$ cat src/rtl/serdes_lb_pkg.sv
// Shared constants, state encoding and comma-scan helper for the SERDES loopback RX checker.
// No clocked logic; imported by the checker top and the lane rotator.
package serdes_lb_pkg;

    localparam logic [7:0]  K28_0 = 8'h1C;
    localparam logic [7:0]  K28_5 = 8'hBC;
    localparam logic [7:0]  K28_7 = 8'hFC;

    localparam logic [63:0] EXP_WORD_DEF = 64'h0000_0000_00CA_FEBC;
    localparam logic [7:0]  EXP_K_DEF    = 8'h01;

    typedef enum logic [1:0] {
        HUNT   = 2'd0,
        VERIFY = 2'd1,
        LOCKED = 2'd2
    } lb_state_t;

    typedef struct packed {
        logic [63:0] dat;
        logic [7:0]  k;
        logic [7:0]  nit;
        logic [7:0]  disp;
    } rx_word_t;

    // Returns {found, lane}; scanning downwards lets the lowest comma lane win.
    function automatic logic [3:0] comma_scan(input logic [63:0] dat, input logic [7:0] k);
        logic [3:0] res;
        res = 4'd0;
        for (int i = 7; i >= 0; i--) begin
            if (k[i] && dat[i*8 +: 8] == K28_5) begin
                res = {1'b1, 3'(i)};
            end
        end
        return res;
    endfunction

endpackage

$ cat src/rtl/serdes_lb_lane_rot.sv
// Byte rotator: output byte b takes input byte (b + lane) mod 8, for both data and K flags.
// Purely combinational, zero latency, no backpressure.
module serdes_lb_lane_rot
    import serdes_lb_pkg::*;
(
    input  logic [63:0] i_dat,
    input  logic [7:0]  i_k,
    input  logic [2:0]  i_lane,
    output logic [63:0] o_dat,
    output logic [7:0]  o_k
);

    always_comb begin
        logic [2:0] v_src;
        v_src = 3'd0;
        o_dat = '0;
        o_k   = '0;
        for (int b = 0; b < 8; b++) begin
            v_src               = 3'(b) + i_lane;
            o_dat[b*8 +: 8]     = i_dat[{v_src, 3'b000} +: 8];
            o_k[b]              = i_k[v_src];
        end
    end

endmodule

$ cat config.mk
export PLATFORM = asap7
export DESIGN_NAME = serdes_lb_lane_rot
export DESIGN_NICKNAME = d
export VERILOG_FILES = /design/src/rtl/serdes_lb_pkg.sv /design/src/rtl/serdes_lb_lane_rot.sv
export SDC_FILE = /design/constraint.sdc
export NUM_CORES = 1
export LEC_CHECK = 0
export BUFFER_PORTS_ARGS = -buffer_cell BUFx2_ASAP7_75t_R
export CORE_MARGIN = 2
export CORE_UTILIZATION = 40
export CORNER = BC
export DETAILED_ROUTE_END_ITERATION = 8
export PLACE_DENSITY = 0.68
export RECOVER_POWER = 25
export SYNTH_ARGS = -nofsm -noshare
export SYNTH_HDL_FRONTEND = slang
export SYNTH_SLANG_ARGS = --single-unit
export TNS_END_PERCENT = 1
$ cat constraint.sdc
# times in ps, capacitances in fF
create_clock -name vclk -period 160
set_clock_uncertainty 5 [all_clocks]
set_input_delay 24 -clock vclk [all_inputs]
set_output_delay 24 -clock vclk [all_outputs]
set_load 1 [all_outputs]
$ cat asap7_excerpts/config.mk
# From asap7/config.mk (excerpt)
# The design's config.mk overrides what is set with ?=.
export DONT_USE_CELLS          = *x1p*_ASAP7* *xp*_ASAP7*
export DONT_USE_CELLS          += SDF* ICG*
export PLACE_DENSITY ?= 0.60
export MIN_ROUTING_LAYER       ?= M2
export MIN_CLK_ROUTING_LAYER   ?= M4
export MAX_ROUTING_LAYER       ?= M7
$ cat asap7_excerpts/tech.lef
# From asap7/lef/asap7_tech_1x_201209.lef (excerpt)
LAYER M1
  TYPE ROUTING ;
  DIRECTION VERTICAL ;
  PITCH 0.036 ;
  WIDTH 0.018 ;
END M1
LAYER M2
  TYPE ROUTING ;
  DIRECTION HORIZONTAL ;
  WIDTH 0.018 ;
  PITCH 0.045 0.036 ;
END M2
LAYER M3
  TYPE ROUTING ;
  DIRECTION VERTICAL ;
  PITCH 0.036 ;
  WIDTH 0.018 ;
END M3
LAYER M4
  TYPE ROUTING ;
  DIRECTION HORIZONTAL ;
  PITCH 0.048 ;
  WIDTH 0.024 ;
END M4
LAYER M5
  TYPE ROUTING ;
  DIRECTION VERTICAL ;
  PITCH 0.048 ;
  WIDTH 0.024 ;
END M5
LAYER M6
  TYPE ROUTING ;
  DIRECTION HORIZONTAL ;
  PITCH 0.064 ;
  WIDTH 0.032 ;
END M6
LAYER M7
  TYPE ROUTING ;
  DIRECTION VERTICAL ;
  PITCH 0.064 ;
  WIDTH 0.032 ;
  TYPE ROUTING ;
  DIRECTION VERTICAL ;
END M7
# From asap7/lef/asap7sc7p5t_28_R_1x_220121a.lef (excerpt)
SITE asap7sc7p5t
  CLASS CORE ;
  SIZE 0.054 BY 0.270 ;
END asap7sc7p5t
$ cat asap7_excerpts/setRC.tcl
# From asap7/setRC.tcl (excerpt)
# kohm/um and fF/um, for estimates until the routed wires are extracted.
set_layer_rc -layer M2 -resistance 4.62311E-02 -capacitance 1.84542E-01
set_layer_rc -layer M3 -resistance 3.63251E-02 -capacitance 1.53955E-01
set_layer_rc -layer M4 -resistance 2.03083E-02 -capacitance 1.89434E-01
set_layer_rc -layer M5 -resistance 1.93005E-02 -capacitance 1.71593E-01
set_layer_rc -layer M6 -resistance 1.18619E-02 -capacitance 1.76146E-01
set_layer_rc -layer M7 -resistance 1.25311E-02 -capacitance 1.47030E-01
set_wire_rc -signal -resistance 3.23151E-02 -capacitance 1.73323E-01
set_wire_rc -clock -resistance 5.13971E-02 -capacitance 1.44549E-01
$ cat asap7_excerpts/cells.lib
/* An excerpt, not the whole library; the values are those that the flow read. Cells: for some kinds
   of gate, the type with the most total area after synthesis of run 1. Some cells of the worst
   setup path after synthesis of run 1 are included. Delay tables are given for some arcs of that
   path. Where several tables fit an arc's edges, the slowest sets its delay; tables that set no
   delay on this path are left out. Units and nominal conditions, the same in each file, are given
   once. Other cells, attributes and tables are omitted. */
/* asap7/lib/NLDM/asap7sc7p5t_AO_RVT_FF_nldm_211120.lib.gz */
library (asap7sc7p5t_AO_RVT_FF_nldm_211120) {
  delay_model : table_lookup;
  capacitive_load_unit (1,ff);
  leakage_power_unit : "1pW";
  time_unit : "1ps";
  voltage_unit : "1V";
  nom_temperature : 0;
  nom_voltage : 0.77;
  operating_conditions (PVT_0P77V_0C) {
    process : 1;
    temperature : 0;
    voltage : 0.77;
  }
  lu_table_template (delay_template_7x7_x1) {
    variable_1 : input_net_transition;
    variable_2 : total_output_net_capacitance;
  }
  cell (AOI211x1_ASAP7_75t_R) {
    area : 0.17496;
    pin (Y) {
      direction : output;
      function : "(!A1 * !B * !C) + (!A2 * !B * !C)";
      timing () {
        related_pin : "C";
        timing_sense : negative_unate;
        timing_type : combinational;
        when : "(!A1 * A2 * !B)";
        cell_rise (delay_template_7x7_x1) {
          index_1 ("5, 10, 20, 40, 80, 160, 320");
          index_2 ("0.72, 1.44, 2.88, 5.76, 11.52, 23.04, 46.08");
          values ( \
            "8.62876, 11.4695, 17.0138, 27.9258, 49.6678, 93.0917, 179.907", \
            "9.93695, 12.7942, 18.3598, 29.3184, 51.086, 94.5033, 181.261", \
            "12.3936, 15.6823, 21.2399, 32.1531, 53.9814, 97.3036, 184.109", \
            "15.6179, 19.7792, 26.7453, 38.2158, 59.9911, 103.195, 189.749", \
            "19.9691, 25.2991, 34.158, 48.8646, 72.2692, 115.309, 202.041", \
            "26.06, 32.825, 44.1314, 62.9983, 92.4492, 140.221, 226.605", \
            "34.7871, 43.4214, 57.6496, 81.7242, 120.511, 179.88, 275.721" \
          );
        }
      }
    }
    pin (A1) {
      direction : input;
      capacitance : 0.91577;
      rise_capacitance : 0.9071;
      fall_capacitance : 0.91577;
    }
    pin (A2) {
      direction : input;
      capacitance : 0.997;
      rise_capacitance : 0.981187;
      fall_capacitance : 0.997;
    }
    pin (B) {
      direction : input;
      capacitance : 0.975073;
      rise_capacitance : 0.958762;
      fall_capacitance : 0.975073;
    }
    pin (C) {
      direction : input;
      capacitance : 1.05968;
      rise_capacitance : 1.05968;
      fall_capacitance : 1.05803;
    }
  }
  cell (AOI21x1_ASAP7_75t_R) {
    area : 0.11664;
    leakage_power () {
      value : 80.7926;
    }
    pin (Y) {
      direction : output;
      function : "(!A1 * !B) + (!A2 * !B)";
    }
    pin (A1) {
      direction : input;
      capacitance : 1.23979;
      rise_capacitance : 1.22328;
      fall_capacitance : 1.23979;
    }
    pin (A2) {
      direction : input;
      capacitance : 1.08977;
      rise_capacitance : 1.08884;
      fall_capacitance : 1.08977;
    }
    pin (B) {
      direction : input;
      capacitance : 1.24162;
      rise_capacitance : 1.24162;
      fall_capacitance : 1.23913;
    }
  }
}
/* asap7/lib/NLDM/asap7sc7p5t_INVBUF_RVT_FF_nldm_220122.lib.gz */
library (asap7sc7p5t_INVBUF_RVT_FF_nldm_211120) {
  lu_table_template (delay_template_7x7_x1) {
    variable_1 : input_net_transition;
    variable_2 : total_output_net_capacitance;
  }
  cell (BUFx3_ASAP7_75t_R) {
    area : 0.08748;
    pin (Y) {
      direction : output;
      function : "A";
      timing () {
        related_pin : "A";
        timing_sense : positive_unate;
        timing_type : combinational;
        cell_rise (delay_template_7x7_x1) {
          index_1 ("5, 10, 20, 40, 80, 160, 320");
          index_2 ("1.44, 2.88, 5.76, 11.52, 23.04, 46.08, 92.16");
          values ( \
            "11.5991, 13.2707, 16.1685, 21.4832, 31.7658, 52.1587, 92.8633", \
            "13.1278, 14.7776, 17.6644, 22.9715, 33.2555, 53.6453, 94.3518", \
            "15.8255, 17.495, 20.3944, 25.6585, 35.9459, 56.3511, 97.0527", \
            "19.397, 21.1285, 24.0605, 29.4169, 39.6587, 60.0748, 100.767", \
            "24.01, 25.8579, 28.8689, 34.2457, 44.549, 64.9698, 105.804", \
            "29.7434, 31.8028, 35.0564, 40.4207, 50.6544, 71.1613, 111.883", \
            "36.184, 38.5544, 42.1955, 48.0169, 58.3653, 78.6883, 119.356" \
          );
        }
      }
    }
    pin (A) {
      direction : input;
      capacitance : 0.693513;
      rise_capacitance : 0.693366;
      fall_capacitance : 0.693513;
    }
  }
}
/* asap7/lib/NLDM/asap7sc7p5t_OA_RVT_FF_nldm_211120.lib.gz */
library (asap7sc7p5t_OA_RVT_FF_nldm_211120) {
  cell (OA211x2_ASAP7_75t_R) {
    area : 0.11664;
    leakage_power () {
      value : 109.87;
    }
    pin (Y) {
      direction : output;
      function : "(A1 * B * C) + (A2 * B * C)";
    }
    pin (A1) {
      direction : input;
      capacitance : 0.541166;
      rise_capacitance : 0.536639;
      fall_capacitance : 0.541166;
    }
    pin (A2) {
      direction : input;
      capacitance : 0.570419;
      rise_capacitance : 0.570067;
      fall_capacitance : 0.570419;
    }
    pin (B) {
      direction : input;
      capacitance : 0.437017;
      rise_capacitance : 0.437017;
      fall_capacitance : 0.430291;
    }
    pin (C) {
      direction : input;
      capacitance : 0.447261;
      rise_capacitance : 0.447261;
      fall_capacitance : 0.439142;
    }
  }
}
/* asap7/lib/NLDM/asap7sc7p5t_SIMPLE_RVT_FF_nldm_211120.lib.gz */
library (asap7sc7p5t_SIMPLE_RVT_FF_nldm_250407) {
  lu_table_template (delay_template_7x7) {
    variable_1 : input_net_transition;
    variable_2 : total_output_net_capacitance;
  }
  cell (AND2x2_ASAP7_75t_R) {
    area : 0.08748;
    cell_leakage_power : 91.3895;
    leakage_power () {
      value : 91.3895;
    }
    pin (Y) {
      direction : output;
      function : "(A * B)";
    }
    pin (A) {
      direction : input;
      capacitance : 0.565527;
      rise_capacitance : 0.565527;
      fall_capacitance : 0.554236;
    }
    pin (B) {
      direction : input;
      capacitance : 0.577011;
      rise_capacitance : 0.576139;
      fall_capacitance : 0.577011;
    }
  }
  cell (XNOR2x2_ASAP7_75t_R) {
    area : 0.16038;
    pin (Y) {
      direction : output;
      function : "(A * B) + (!A * !B)";
      timing () {
        related_pin : "A";
        timing_sense : negative_unate;
        timing_type : combinational;
        when : "!B";
        cell_fall (delay_template_7x7) {
          index_1 ("5, 10, 20, 40, 80, 160, 320");
          index_2 ("1.44, 2.88, 5.76, 11.52, 23.04, 46.08, 92.16");
          values ( \
            "24.3923, 26.9705, 31.2209, 38.5951, 52.3085, 79.1739, 132.686", \
            "25.8455, 28.4222, 32.6686, 40.0431, 53.757, 80.6334, 134.165", \
            "28.2334, 30.7988, 35.0457, 42.4132, 56.1296, 83.0013, 136.508", \
            "31.4746, 34.0404, 38.2794, 45.6578, 59.3704, 86.2208, 139.728", \
            "35.9253, 38.4857, 42.7374, 50.1081, 63.826, 90.6592, 144.152", \
            "41.8263, 44.3964, 48.6466, 56.0365, 69.7574, 96.5921, 150.071", \
            "49.7777, 52.2602, 56.5202, 63.9578, 77.6851, 104.574, 158.075" \
          );
        }
      }
    }
    pin (A) {
      direction : input;
      capacitance : 1.08224;
      rise_capacitance : 1.07583;
      fall_capacitance : 1.08224;
    }
    pin (B) {
      direction : input;
      capacitance : 1.01434;
      rise_capacitance : 1.01434;
      fall_capacitance : 0.918217;
    }
  }
}
=== Word level (Yosys, flattened, before mapping) ===
Cells that the tools add are included.

* Flip-flop bits (word level): 0
* Input bits: 75
* Output and inout bits: 72
* Logic and storage cells: 39

* Add/subtract/negate cells: 7
* $lt $le $gt $ge: 8
* Shift operators: 8
* Mux-type cells: 16

{| class="wikitable"
|+ Operators with widths
! cell !! number
|-
| variable part select 64 x 7 -> 8 bit || 8
|-
| < comparator 3 x 4 -> 1 bit, second input constant || 8
|-
| binary-select mux 1 bit (select 3 bit) || 8
|-
| adder 3 bit, first input constant || 4
|-
| two-way mux 1 bit || 8
|-
| adder 2 x 3 -> 3 bit, first input constant || 2
|-
| adder 1 x 3 -> 3 bit, first input constant || 1
|}

=== Logic depth before layout (Yosys ltp) ===
Gate-level depths: netlist of run 1.

* Depth after elaboration: 3
* Depth in mapped cells: 6
* Mapped depth without buffers: 4

=== Worst setup path after synthesis of run 1 ===
No wires, ideal clock.

* Kind: input port to output port
* From: input port i_lane[2]
* To: output port o_dat[61]
* Arrival: 130.1 ps
* Slack: 0.9 ps
* Stages on the path: 5
* Path through: BUFx3 XNOR2x2 BUFx2 AOI211x1 AO21x2

* Cells in the longest elaborated chain, start to end: 2

{| class="wikitable"
|+ RTL lines
! what !! line !! source
|-
| start: declaration || serdes_lb_lane_rot.sv:8 || <nowiki>input logic [2:0] i_lane,</nowiki>
|-
| adder 3 bit || serdes_lb_lane_rot.sv:19 || <nowiki>v_src = 3'(b) + i_lane;</nowiki>
|-
| variable part select 64 x 7 -> 8 bit || serdes_lb_lane_rot.sv:20 || <nowiki>o_dat[b*8 +: 8] = i_dat[{v_src, 3'b000} +: 8];</nowiki>
|-
| end: declaration || serdes_lb_lane_rot.sv:9 || <nowiki>output logic [63:0] o_dat,</nowiki>
|}

No other way between the ends.

=== Worst setup path after layout of run 1 ===
* From: input port i_lane[1]
* To: output port o_dat[12]

* Cells in the longest elaborated chain, start to end: 2

{| class="wikitable"
|+ RTL lines
! what !! line
|-
| adder 1 x 3 -> 3 bit || serdes_lb_lane_rot.sv:19
|-
| variable part select 64 x 7 -> 8 bit || serdes_lb_lane_rot.sv:20
|}

No other way between the ends.

=== The excerpt's cells in the synthesized netlist of run 1 ===
{| class="wikitable"
|+ Instances and area
! library cell !! number !! area (sq um)
|-
| AOI21x1 || 90 || 10.498
|-
| AOI211x1 || 36 || 6.299
|-
| AND2x2 || 57 || 4.986
|-
| OA211x2 || 36 || 4.199
|-
| BUFx3 || 16 || 1.400
|-
| XNOR2x2 || 2 || 0.321
|-
| other types (13) || 181 || 22.103
|-
| total || 418 || 49.805
|}

=== Cell delays on the worst setup path before layout of run 1 ===
No wires, ideal clock.

* Kind: input port to output port
* Input arrival: 24.0 ps

{| class="wikitable"
|+ Arcs
! library cell !! pins !! edges !! input slew (ps) !! fanout !! load (fF) !! arc delay (ps) !! arrival at the output (ps)
|-
| BUFx3 || A -> Y || rise -> rise || 0.0 || 6 || 6.63 || 15.5 || 39.5
|-
| XNOR2x2 || A -> Y || rise -> fall || 16.3 || 9 || 8.20 || 37.3 || 76.8
|-
| BUFx2 || A -> Y || fall -> fall || 24.9 || 10 || 7.04 || 26.9 || 103.7
|-
| AOI211x1 || C -> Y || fall -> rise || 20.7 || 1 || 0.63 || 12.1 || 115.8
|-
| AO21x2 || B -> Y || rise -> rise || 16.1 || 1 || 1.00 || 14.3 || 130.1
|}

* Arrival: 130.1 ps
* Required time: 131.0 ps
* Slack: 0.9 ps

==> impl_results.md, run 1 <==
* Status: finished with violations
* Failing checks: setup timing
* Ratio of cells with drive above 1 in the final layout at between 60% and 70%
* GPL Wtd Cong at 0.610
* Tot GR Track Use at 8.81%
* HPWL reported at the end of detailed placement at 1.49 mm
* Via count at ~5.4k
* Stages on the worst setup path at 7
* Post-route antenna net violation count at 0
* Area overhead of the layout relative to synthesis at 46.8%
* Final total negative setup slack at -858 ps
* Pre-Repair DR Iteration Count at 3
* Starting utilization of the core area at between 40% and 50%
* Global-route wire length before repair at roughly 2.7 mm
* Beginning of the critical path: i_lane[1]
* Area used by sequential logic in the layout at 0 um2
* Worst hold path depth at 4
* Maximum number of pins on one net before global-route repair at 35
* Worst hold slack at 92.0 ps
* Adder-cell share of the synthesized area at 0%
* Area of the die at 230 um2
* Sum of overflow across all layers after global routing at 0
* Simple logic cell fraction of the synthesized area at between 10 and 15%
* Top cells by area, synth: AOI21x1_ASAP7_75t_R (21%), AOI221x1_ASAP7_75t_R (15%), AOI211x1_ASAP7_75t_R (13%), AND2x2_ASAP7_75t_R (10%), AO22x1_ASAP7_75t_R (9.5%)
* Routed wire length at 1.75 mm
* Top cell family by delay on the critical path: buffers and inverters
* Measured slew at the worst slew-check pin at around 60 ps
* Yosys warning total at 1
* Type of element launching the critical path: input port
* Portion of synthesized cell area occupied by the leading cell type at 21.1%
* Area of all placed cells without fillers at 73.1 um2
* VDD IR-drop max at 4.40 mV
* Number of flip-flops and latches at 0
* Pwr Density at around 11000 mW/mm2
* Post-Place Cells at 707
* Type of the worst setup path: in -> out
* Rows at 40
* Largest fanout of any net on the critical path at 8
* Count of clock-net buffers in the final layout at 0
* Count of nets after finishing at 724
* Sequential fraction of the synthesis area at 0%
* Cell Chain, Critical Path: BUFx12f -> AND2x4 -> XNOR2x2 -> BUFx6f -> AOI211x1 -> AO21x2 -> BUFx3
* Layout Cells excl Fill at between 700 and 800
* Type of the most critical hold path: in -> out
* Overall power consumption at just over 0.8 mW
* Hold Crit Endpoint: o_dat[53]
* Via count of the first global-routing pass at 5173
* Routed WL per cell at 2.40 um
* Category of the worst setup path capture point: output pin
* Arrival time reported for the critical path endpoint at 149 ps
* Post-synthesis instance area at between 40 and 50 um2
* Count of hold buffers inserted by post-cts repair at 0
* Slowest-stage cell, CP: XNOR2x2_ASAP7_75t_R
* Synthesized instance count at 418
* Antenna diode instance count at 0
* Number of inserted filler cells in the final layout at 663
* Synth cell types at 19
* Area of the multi-input gates at 44.3 um2
* Final Max Tran Viols at 0
* Count of buffers inserted at the top-level ports at 147
* Post-synth top area cell: AOI21x1_ASAP7_75t_R
* Per-instance average area after synthesis at 0.119 um2
* Drc violations at 0
* Tightest slew margin relative to the limit at between 80% and 90%
* Shortest period the worst path allows at 178 ps
* Final critical-path setup slack at -18.0 ps
* Iter 0 DRT Violations at 86
* Die width at 15.2 um
* Share of the synthesized netlist area taken by xor and xnor gates at 0.644%
* Total nets after synthesis at 493
* Total I/O pin count at around 150
* Leak pwr at 40.8 nW
* RSZ-0062 raised after global routing: true
* Largest family of logic cells by synthesized area: compound AO/OA/AOI/OAI gates
* Period utilisation layout at 111%
* Worst Hold Launch: i_dat[5]
* Die Ht at 15.2 um
* Required time of the critical path at 131 ps
* Count of endpoints failing setup in the final report at a little over 70
* Core area at 120 um2
* Combined buffer and inverter count along the critical path at 3
* Post-detailed-route via-to-cell ratio at 7.38
* Complex-gate fraction of the synthesized area at between 70% and 80%
* Total placed instance area at 68.6 um2
* Final count of hold timing violations at 0
* Max Clock Freq at 5.62 GHz
* MaxCap Viol Count at 0
* Largest stage delay on the critical path at around 32 ps
==> metrics by stage <==
| step | setup WS, ps | util (%) |
|---|---|---|
| 2_1_floorplan | 0.942 | - |
| 3_5_place_dp | -44.4 | 57.4 |
| 4_1_cts | -17.0 | 60.4 |
| 3_3_place_gp | -40.7 | 57.4 |
| 5_1_grt | -22.0 | 61.2 |
| 6_report | -18.0 | 61.2 |
==> repair_timing <==
item                                    in CTS  in global routing
pin swaps                                   26                 19
gates cloned                                11                  0
endpoints found under the setup margin      72                 72
resized for setup                           74                 32
setup buffers                                7                  2
==> metal layers <==
metal / vias to the layer above / GRT usage [%] / wire length, um
M7: - / 0 / 0
M6: 0 / 0 / 0
M3: 333 / 19.9 / 893
M1: 2094 / - / -
M5: 2 / 1.08 / 54
M4: 63 / 4.92 / 257
M2: 2874 / 16.4 / 542
==> report_power, final <==
group	switching [mW]	internal (mW)	leakage [nW]
clock	0	0	0
combinational	0.377	0.444	40.8
sequential	0	0	0
total	0.377	0.444	40.8
==> placed cells by master (no fill, tap or decap), drive strengths merged <==
master,instances
BUF,277
AOI21,90
AND2,57
AOI221,36
OA211,36
AOI211,36
AO21,36
AO22,36
INV,20
NAND2,18
NOR2,3
XNOR2,2
==> logic make-up after synthesis <==
kind of cell	Yosys count
compound gates	270
simple gates	78
buf+inv	68
xor+xnor	2
==> cell usage after synthesis, types with 3 or more instances <==
| cell type | count |
|---|---|
| NAND2x1_ASAP7_75t_R | 18 |
| AND2x2_ASAP7_75t_R | 57 |
| AO21x2_ASAP7_75t_R | 36 |
| AOI221x1_ASAP7_75t_R | 36 |
| BUFx6f_ASAP7_75t_R | 9 |
| BUFx2_ASAP7_75t_R | 18 |
| AOI211x1_ASAP7_75t_R | 36 |
| OA211x2_ASAP7_75t_R | 36 |
| BUFx4f_ASAP7_75t_R | 3 |
| AO22x1_ASAP7_75t_R | 36 |
| AOI21x1_ASAP7_75t_R | 90 |
| INVx1_ASAP7_75t_R | 18 |
| BUFx3_ASAP7_75t_R | 16 |
==> final cells by class <==
| class | instances | area share (%) |
|---|---|---|
| inverter | 20 | 1.36 |
| timing repair buffer | 277 | 34.9 |
| tap | 80 | 3.19 |
| multi-input combinational | 350 | 60.5 |
==> how the worst max path moves through the flow <==
stage / to / slack (ps)
2_1_floorplan: o_dat[61] / 0.9
3_3_place_gp: o_dat[40] / -41
3_5_place_dp: o_dat[8] / -44
4_1_cts: o_dat[61] / -17
5_1_grt: o_dat[12] / -22
6_report: o_dat[12] / -18
No activity file was read; power rests on OpenSTA's default activity.
==> run 2, diff against run 1 <==
==> constraint.sdc (replaced) <==
# times in ps, capacitances in fF
create_clock -name vclk -period 160
set_clock_uncertainty 5 [all_clocks]
set_input_delay 24 -clock vclk [all_inputs]
set_output_delay 24 -clock vclk [all_outputs]
set_load 10 [all_outputs]
==> run 2 against run 1 <==
Design area rose by 3.4%. Combinational power rose by 50%. Worst hold slack improved by 14 ps. Clock-buffer cell count did not move. The flow still finishes with violations (setup timing). Sequential cell count did not move. Total power rose by 50%. Global-route usage fell by 0.17 points. Core utilization rose by 2.1 points. Fmax fell by 7.9%. Wire length fell by 1.2%. Setup slack got worse by 15 ps. First-iteration DRC count rose by 66%.
==> impl_results.md, run 2 (same netlist as run 1, synthesis figures left out) <==
* Period utilisation layout at 121% (+9.6 points)
* Via count of the first global-routing pass at 5142 (-0.60%)
* M3 routed WL at 896 um (+0.34%)
* Starting utilization of the core area at 41.7% (unchanged)
* Global-route wire length before repair at 2.63 mm (-2.0%)
* Drc violations at 0 (unchanged)
* Layout Cells excl Fill at 722 (-0.69%)
* Iter 0 DRT Violations at 143 (+66%)
* Area of all placed cells without fillers at 75.6 um2 (+3.4%)
* MaxCap Viol Count at 0 (unchanged)
* Type of element launching the critical path: input port
* Tightest slew margin relative to the limit at 81.9% (+0.57 points)
* Final total negative setup slack at -2062 ps (-1204 ps)
* Post-Place Cells at 714 (+0.99%)
* Number of flip-flops and latches at 0 (unchanged)
* Number of inserted filler cells in the final layout at 620 (-6.5%)
* RSZ-0062 raised after global routing: true
* Switching pwr at 0.712 mW (+89%)
* Post-route antenna net violation count at 0 (unchanged)
* Core area at 120 um2 (unchanged)
* Type of the worst setup path: in -> out
* Antenna diode instance count at 0 (unchanged)
* Tot GR Track Use at 8.64% (-0.17 points)
* Type of the most critical hold path: in -> out
* Area of the multi-input gates at 44.9 um2 (+1.5%)
* VDD IR-drop max at 9.72 mV (+120%)
* Arrival time reported for the critical path endpoint at 164 ps (+15 ps)
* Category of the worst setup path capture point: output pin
* Measured slew at the worst slew-check pin at 57.8 ps (-1.83 ps)
* Routed wire length at 1.73 mm (-1.2%)
* Count of clock-net buffers in the final layout at 0 (unchanged)
* Switching fraction of total power at 58.0% (+12 points)
* Total I/O pin count at 147 (unchanged)
* Rows at 40 (unchanged)
* Max Clock Freq at 5.17 GHz (-7.9%)
* HPWL reported at the end of detailed placement at 1.47 mm (-1.3%)
* Register share of total power at 0% (unchanged)
* Area of the die at 230 um2 (unchanged)
* Sum of overflow across all layers after global routing at 0 (unchanged)
* Maximum number of pins on one net before global-route repair at 37 (+5.7%)
* Failing checks: setup timing
* Routed WL per cell at 2.39 um (-0.52%)
* GPL Wtd Cong at 0.582 (-4.6%)
* Count of hold buffers inserted by post-cts repair at 0 (unchanged)
* Largest fanout of any net on the critical path at 6 (-2)
* Internal Dissipation at 0.515 mW (+16%)
* Wl on M2 at 521 um (-3.9%)
* Pre-Repair DR Iteration Count at 4 (+1)
* Die width at 15.2 um (unchanged)
* Relative contribution of combinational cells to total power at 100.0% (about the same)
* Final critical-path setup slack at -33.4 ps (-15.3 ps)
* Required time of the critical path at 131 ps (about the same)
* Die Ht at 15.2 um (unchanged)
* Post-detailed-route via-to-cell ratio at 7.42 (+0.54%)
* Most frequent cells in the layout: BUFx3_ASAP7_75t_R (129), AOI21x1_ASAP7_75t_R (90), BUFx2_ASAP7_75t_R (75), BUFx6f_ASAP7_75t_R (58), AND2x2_ASAP7_75t_R (45)
* Ratio of cells with drive above 1 in the final layout at 65.1% (-0.12 points)
* Pre-CTS WS at -57.2 ps (-12.8 ps)
* Most common cell after layout, fill and taps aside: BUFx3_ASAP7_75t_R
* Status: finished with violations
* Count of buffers inserted at the top-level ports at 147 (unchanged)
* Area overhead of the layout relative to synthesis at 51.9%
* Area used by sequential logic in the layout at 0 um2 (unchanged)
* Total placed instance area at 70.1 um2 (+2.2%)
* DR WL M4 at 224 um (-13%)
* Clk pwr share at 0% (unchanged)
* Count of nets after finishing at 719 (-0.69%)
* Final count of hold timing violations at 0 (unchanged)
* Leak pwr at 44.0 nW (+7.7%)
* Pwr Density at 16200 mW/mm2 (+45%)
* Count of endpoints failing setup in the final report at 72 (unchanged)
* Final Max Tran Viols at 0 (unchanged)
* Shortest period the worst path allows at 193 ps (+15.3 ps)
* Via count at 5358 (-0.15%)
## run 2: power groups by stage
stage / clock [mW] / combinational (mW) / sequential [mW]
4_1_cts: 0 / 1.20 / 0
5_1_grt: 0 / 1.26 / 0
3_3_place_gp: 0 / 1.08 / 0
2_1_floorplan: 0 / 0.803 / 0
3_5_place_dp: 0 / 1.09 / 0
6_report: 0 / 1.23 / 0
## run 2: worst paths after layout
path | from | to | cells past startpoint
max | i_lane[0] | o_dat[47] | 8
min | i_dat[19] | o_dat[51] | 5
## run 2: stage by stage
step / hold WS, ps / utilization, % / power, mW
5_1_grt: 108 / 63.3 / 1.26
4_1_cts: 106 / 62.4 / 1.20
3_5_place_dp: 111 / 58.7 / 1.09
3_3_place_gp: 110 / 58.7 / 1.08
6_report: 106 / 63.3 / 1.23
2_1_floorplan: 88.2 / - / 0.803
## run 2: critical path, stage by stage
cell and delay (ps):
BUFx12f_ASAP7_75t_R 11, BUFx12f_ASAP7_75t_R 14, AND2x4_ASAP7_75t_R 13, XNOR2x2_ASAP7_75t_R 34, BUFx6f_ASAP7_75t_R 20, AOI211x1_ASAP7_75t_R 11, AO21x2_ASAP7_75t_R 15, BUFx6f_ASAP7_75t_R 16
## run 2: area by class of cell
type               instances  area share, %
inverters                 20           1.43
repair buffers           271           35.7
multi-input cells        350           59.4
well taps                 80           3.08
repair inverters           1          0.424
## run 2: layer usage
metal  vias up  share of wire, %  track usage, %
M2        2834                30            15.5
M5           0               4.9            1.73
M7           -                 0               0
M1        2084                 -               -
M4          74                13            3.98
M3         366                52            20.2
M6           0                 0               0
## run 2: repair_timing
action | in CTS | in global routing
setup buffers | 2 | 0
gates resized for setup | 153 | 35
pin swaps | 23 | 11
endpoints found under the setup margin | 72 | 72
cloned | 5 | 1
==> run 3, diff against run 2 <==
==> constraint.sdc (replaced) <==
# times in ps, capacitances in fF
create_clock -name vclk -period 160
set_clock_uncertainty 5 [all_clocks]
set_input_delay 32 -clock vclk [all_inputs]
set_output_delay 32 -clock vclk [all_outputs]
set_load 10 [all_outputs]
==> run 3 against run 2 <==
Via count increased by 0.56%. Clock-buffer cell count unchanged. First-iteration DRC count unchanged. Critical path type unchanged. Global-route usage hardly changed. Non-clock buffer count is 17 higher. Combinational power about the same. Critical endpoint is now o_dat[14]. Sequential cell count is the same. Critical path depth rose by 1. Cell count increased by 2.4%. The run still ends with setup timing unresolved. Design area grew 1.1%.
==> impl_results.md, run 3 (same netlist as run 1, synthesis figures left out) <==
* Status: finished with violations
* Cell Chain, Critical Path: BUFx12f -> BUFx6f -> BUFx6f -> AND2x2 -> AOI21x1 -> BUFx6f -> AOI21x1 -> AO21x2 -> BUFx4f
* Ratio of cells with drive above 1 in the final layout at 64.9% (-0.16 points)
* Via count at 5388 (+0.56%)
* Required time of the critical path at 123 ps (-8 ps)
* HPWL reported at the end of detailed placement at 1.46 mm (-0.78%)
* Area of the die at 230 um2 (unchanged)
* Rows at 40 (unchanged)
* Core occupancy in the finished layout at 64.0% (+0.71 points)
* Shortest period the worst path allows at 210 ps (+17.0 ps)
* Failing checks: setup timing
* Most common cell after layout, fill and taps aside: BUFx3_ASAP7_75t_R
* Number of inserted filler cells in the final layout at 635 (+2.4%)
* Max Clock Freq at 4.75 GHz (-8.1%)
* Leak pwr at 44.5 nW (+1.2%)
* Count of clock-net buffers in the final layout at 0 (unchanged)
* Cell type with the highest occurrence count on the critical path: BUFx6f_ASAP7_75t_R
* Type of element launching the critical path: input port
* Iter 0 DRT Violations at 143 (unchanged)
* RSZ-0062 raised after global routing: true
* Measured slew at the worst slew-check pin at 52.3 ps (-5.51 ps)
* Drc violations at 0 (unchanged)
* Via count of the first global-routing pass at 5243 (+2.0%)
* Area used by sequential logic in the layout at 0 um2 (unchanged)
* Count of buffers inserted at the top-level ports at 147 (unchanged)
* Overall power consumption at 1.23 mW (about the same)
* Post-detailed-route via-to-cell ratio at 7.29 (-1.8%)
* Arrival time reported for the critical path endpoint at 173 ps (+9 ps)
* Total I/O pin count at 147 (unchanged)
* Routed WL per cell at 2.33 um (-2.8%)
* Sum of overflow across all layers after global routing at 0 (unchanged)
* Period utilisation layout at 131% (+11 points)
* Routed wire length at 1.72 mm (-0.46%)
* Final Max Tran Viols at 0 (unchanged)
* Type of the most critical hold path: in -> out
* GPL Wtd Cong at 0.575 (-1.1%)
* Pwr Density at 16000 mW/mm2 (-1.2%)
* Core area at 120 um2 (unchanged)
* Count of nets after finishing at 736 (+2.4%)
* Maximum number of pins on one net before global-route repair at 37 (unchanged)
* Die width at 15.2 um (unchanged)
* Category of the worst setup path capture point: output pin
* Largest stage delay on the critical path at 18 ps (-16 ps)
* Antenna diode instance count at 0 (unchanged)
* Post-route antenna net violation count at 0 (unchanged)
* VDD IR-drop max at 9.64 mV (-0.82%)
* Final count of hold timing violations at 0 (unchanged)
* Number of flip-flops and latches at 0 (unchanged)
* Largest fanout of any net on the critical path at 6 (unchanged)
* Count of endpoints failing setup in the final report at 72 (unchanged)
* MaxCap Viol Count at 0 (unchanged)
* Most frequent cells in the layout: BUFx3_ASAP7_75t_R (151), AOI21x1_ASAP7_75t_R (90), BUFx2_ASAP7_75t_R (74), BUFx6f_ASAP7_75t_R (54), AND2x2_ASAP7_75t_R (43)
* Type of the worst setup path: in -> out
* Slowest-stage cell, CP: BUFx6f_ASAP7_75t_R
* Count of hold buffers inserted by post-cts repair at 0 (unchanged)
* Area overhead of the layout relative to synthesis at 53.6%
* Final critical-path setup slack at -50.3 ps (-17.0 ps)
* Worst hold slack at 122 ps (+16.7 ps)
* Pre-Repair DR Iteration Count at 4 (unchanged)
* Starting utilization of the core area at 41.7% (unchanged)
* Tightest slew margin relative to the limit at 83.7% (+1.7 points)
* Pre-CTS WS at -70.8 ps (-13.6 ps)
* Die Ht at 15.2 um (unchanged)
* Global-route wire length before repair at 2.63 mm (+0.15%)
* Tot GR Track Use at 8.59% (-0.042 points)
==> run 3: power breakdown <==
part,internal (mW),leakage (nW),switching (mW),total (mW)
clock,0,0,0,0
combinational,0.516,44.5,0.710,1.23
sequential,0,0,0,0
==> run 3: cell type report <==
cell class / instances / area (um2) / share of cell area (%)
well taps: 80 / 2.33 / 3.05
repair inverters: 1 / 0.117 / 0.152
repair buffers: 288 / 28.1 / 36.8
inverters: 20 / 1.05 / 1.37
multi-input cells: 350 / 44.9 / 58.7
==> run 3: worst paths after layout <==
check                  from         to  cells past startpoint
setup / recovery  i_lane[0]  o_dat[14]                      9
hold / removal    i_dat[18]  o_dat[50]                      5
==> run 3: what timing repair did <==
item                       4_1_cts  5_1_grt
setup endpoints to repair       72       72
cloned                           5        0
pin swaps                        8       21
setup buffers                    5        0
gates resized for setup        167        6
==> run 3: critical path: cells and delay by family <==
| family | cells | cell delay, ps |
|---|---|---|
| buffers and inverters | 5 | 80 |
| AO/OA/AOI/OAI | 3 | 40 |
| AND/OR/NAND/NOR | 1 | 15 |
==> run 3: through the flow <==
step | TNS (ps) | instance area, um2 | std cells
2_1_floorplan | -2125 | 51.5 | 418
3_3_place_gp | -4668 | 71.4 | 729
3_5_place_dp | -4791 | 71.4 | 729
4_1_cts | -3087 | 76.2 | 739
5_1_grt | -3620 | 76.5 | 739
6_report | -3238 | 76.5 | 739
==> run 3: layer usage <==
metal | global-route usage (%) | wire length [um]
M7 | 0 | 0
M6 | 0 | 0
M5 | 1.82 | 84
M4 | 3.54 | 201
M3 | 19.8 | 886
M2 | 16.0 | 547
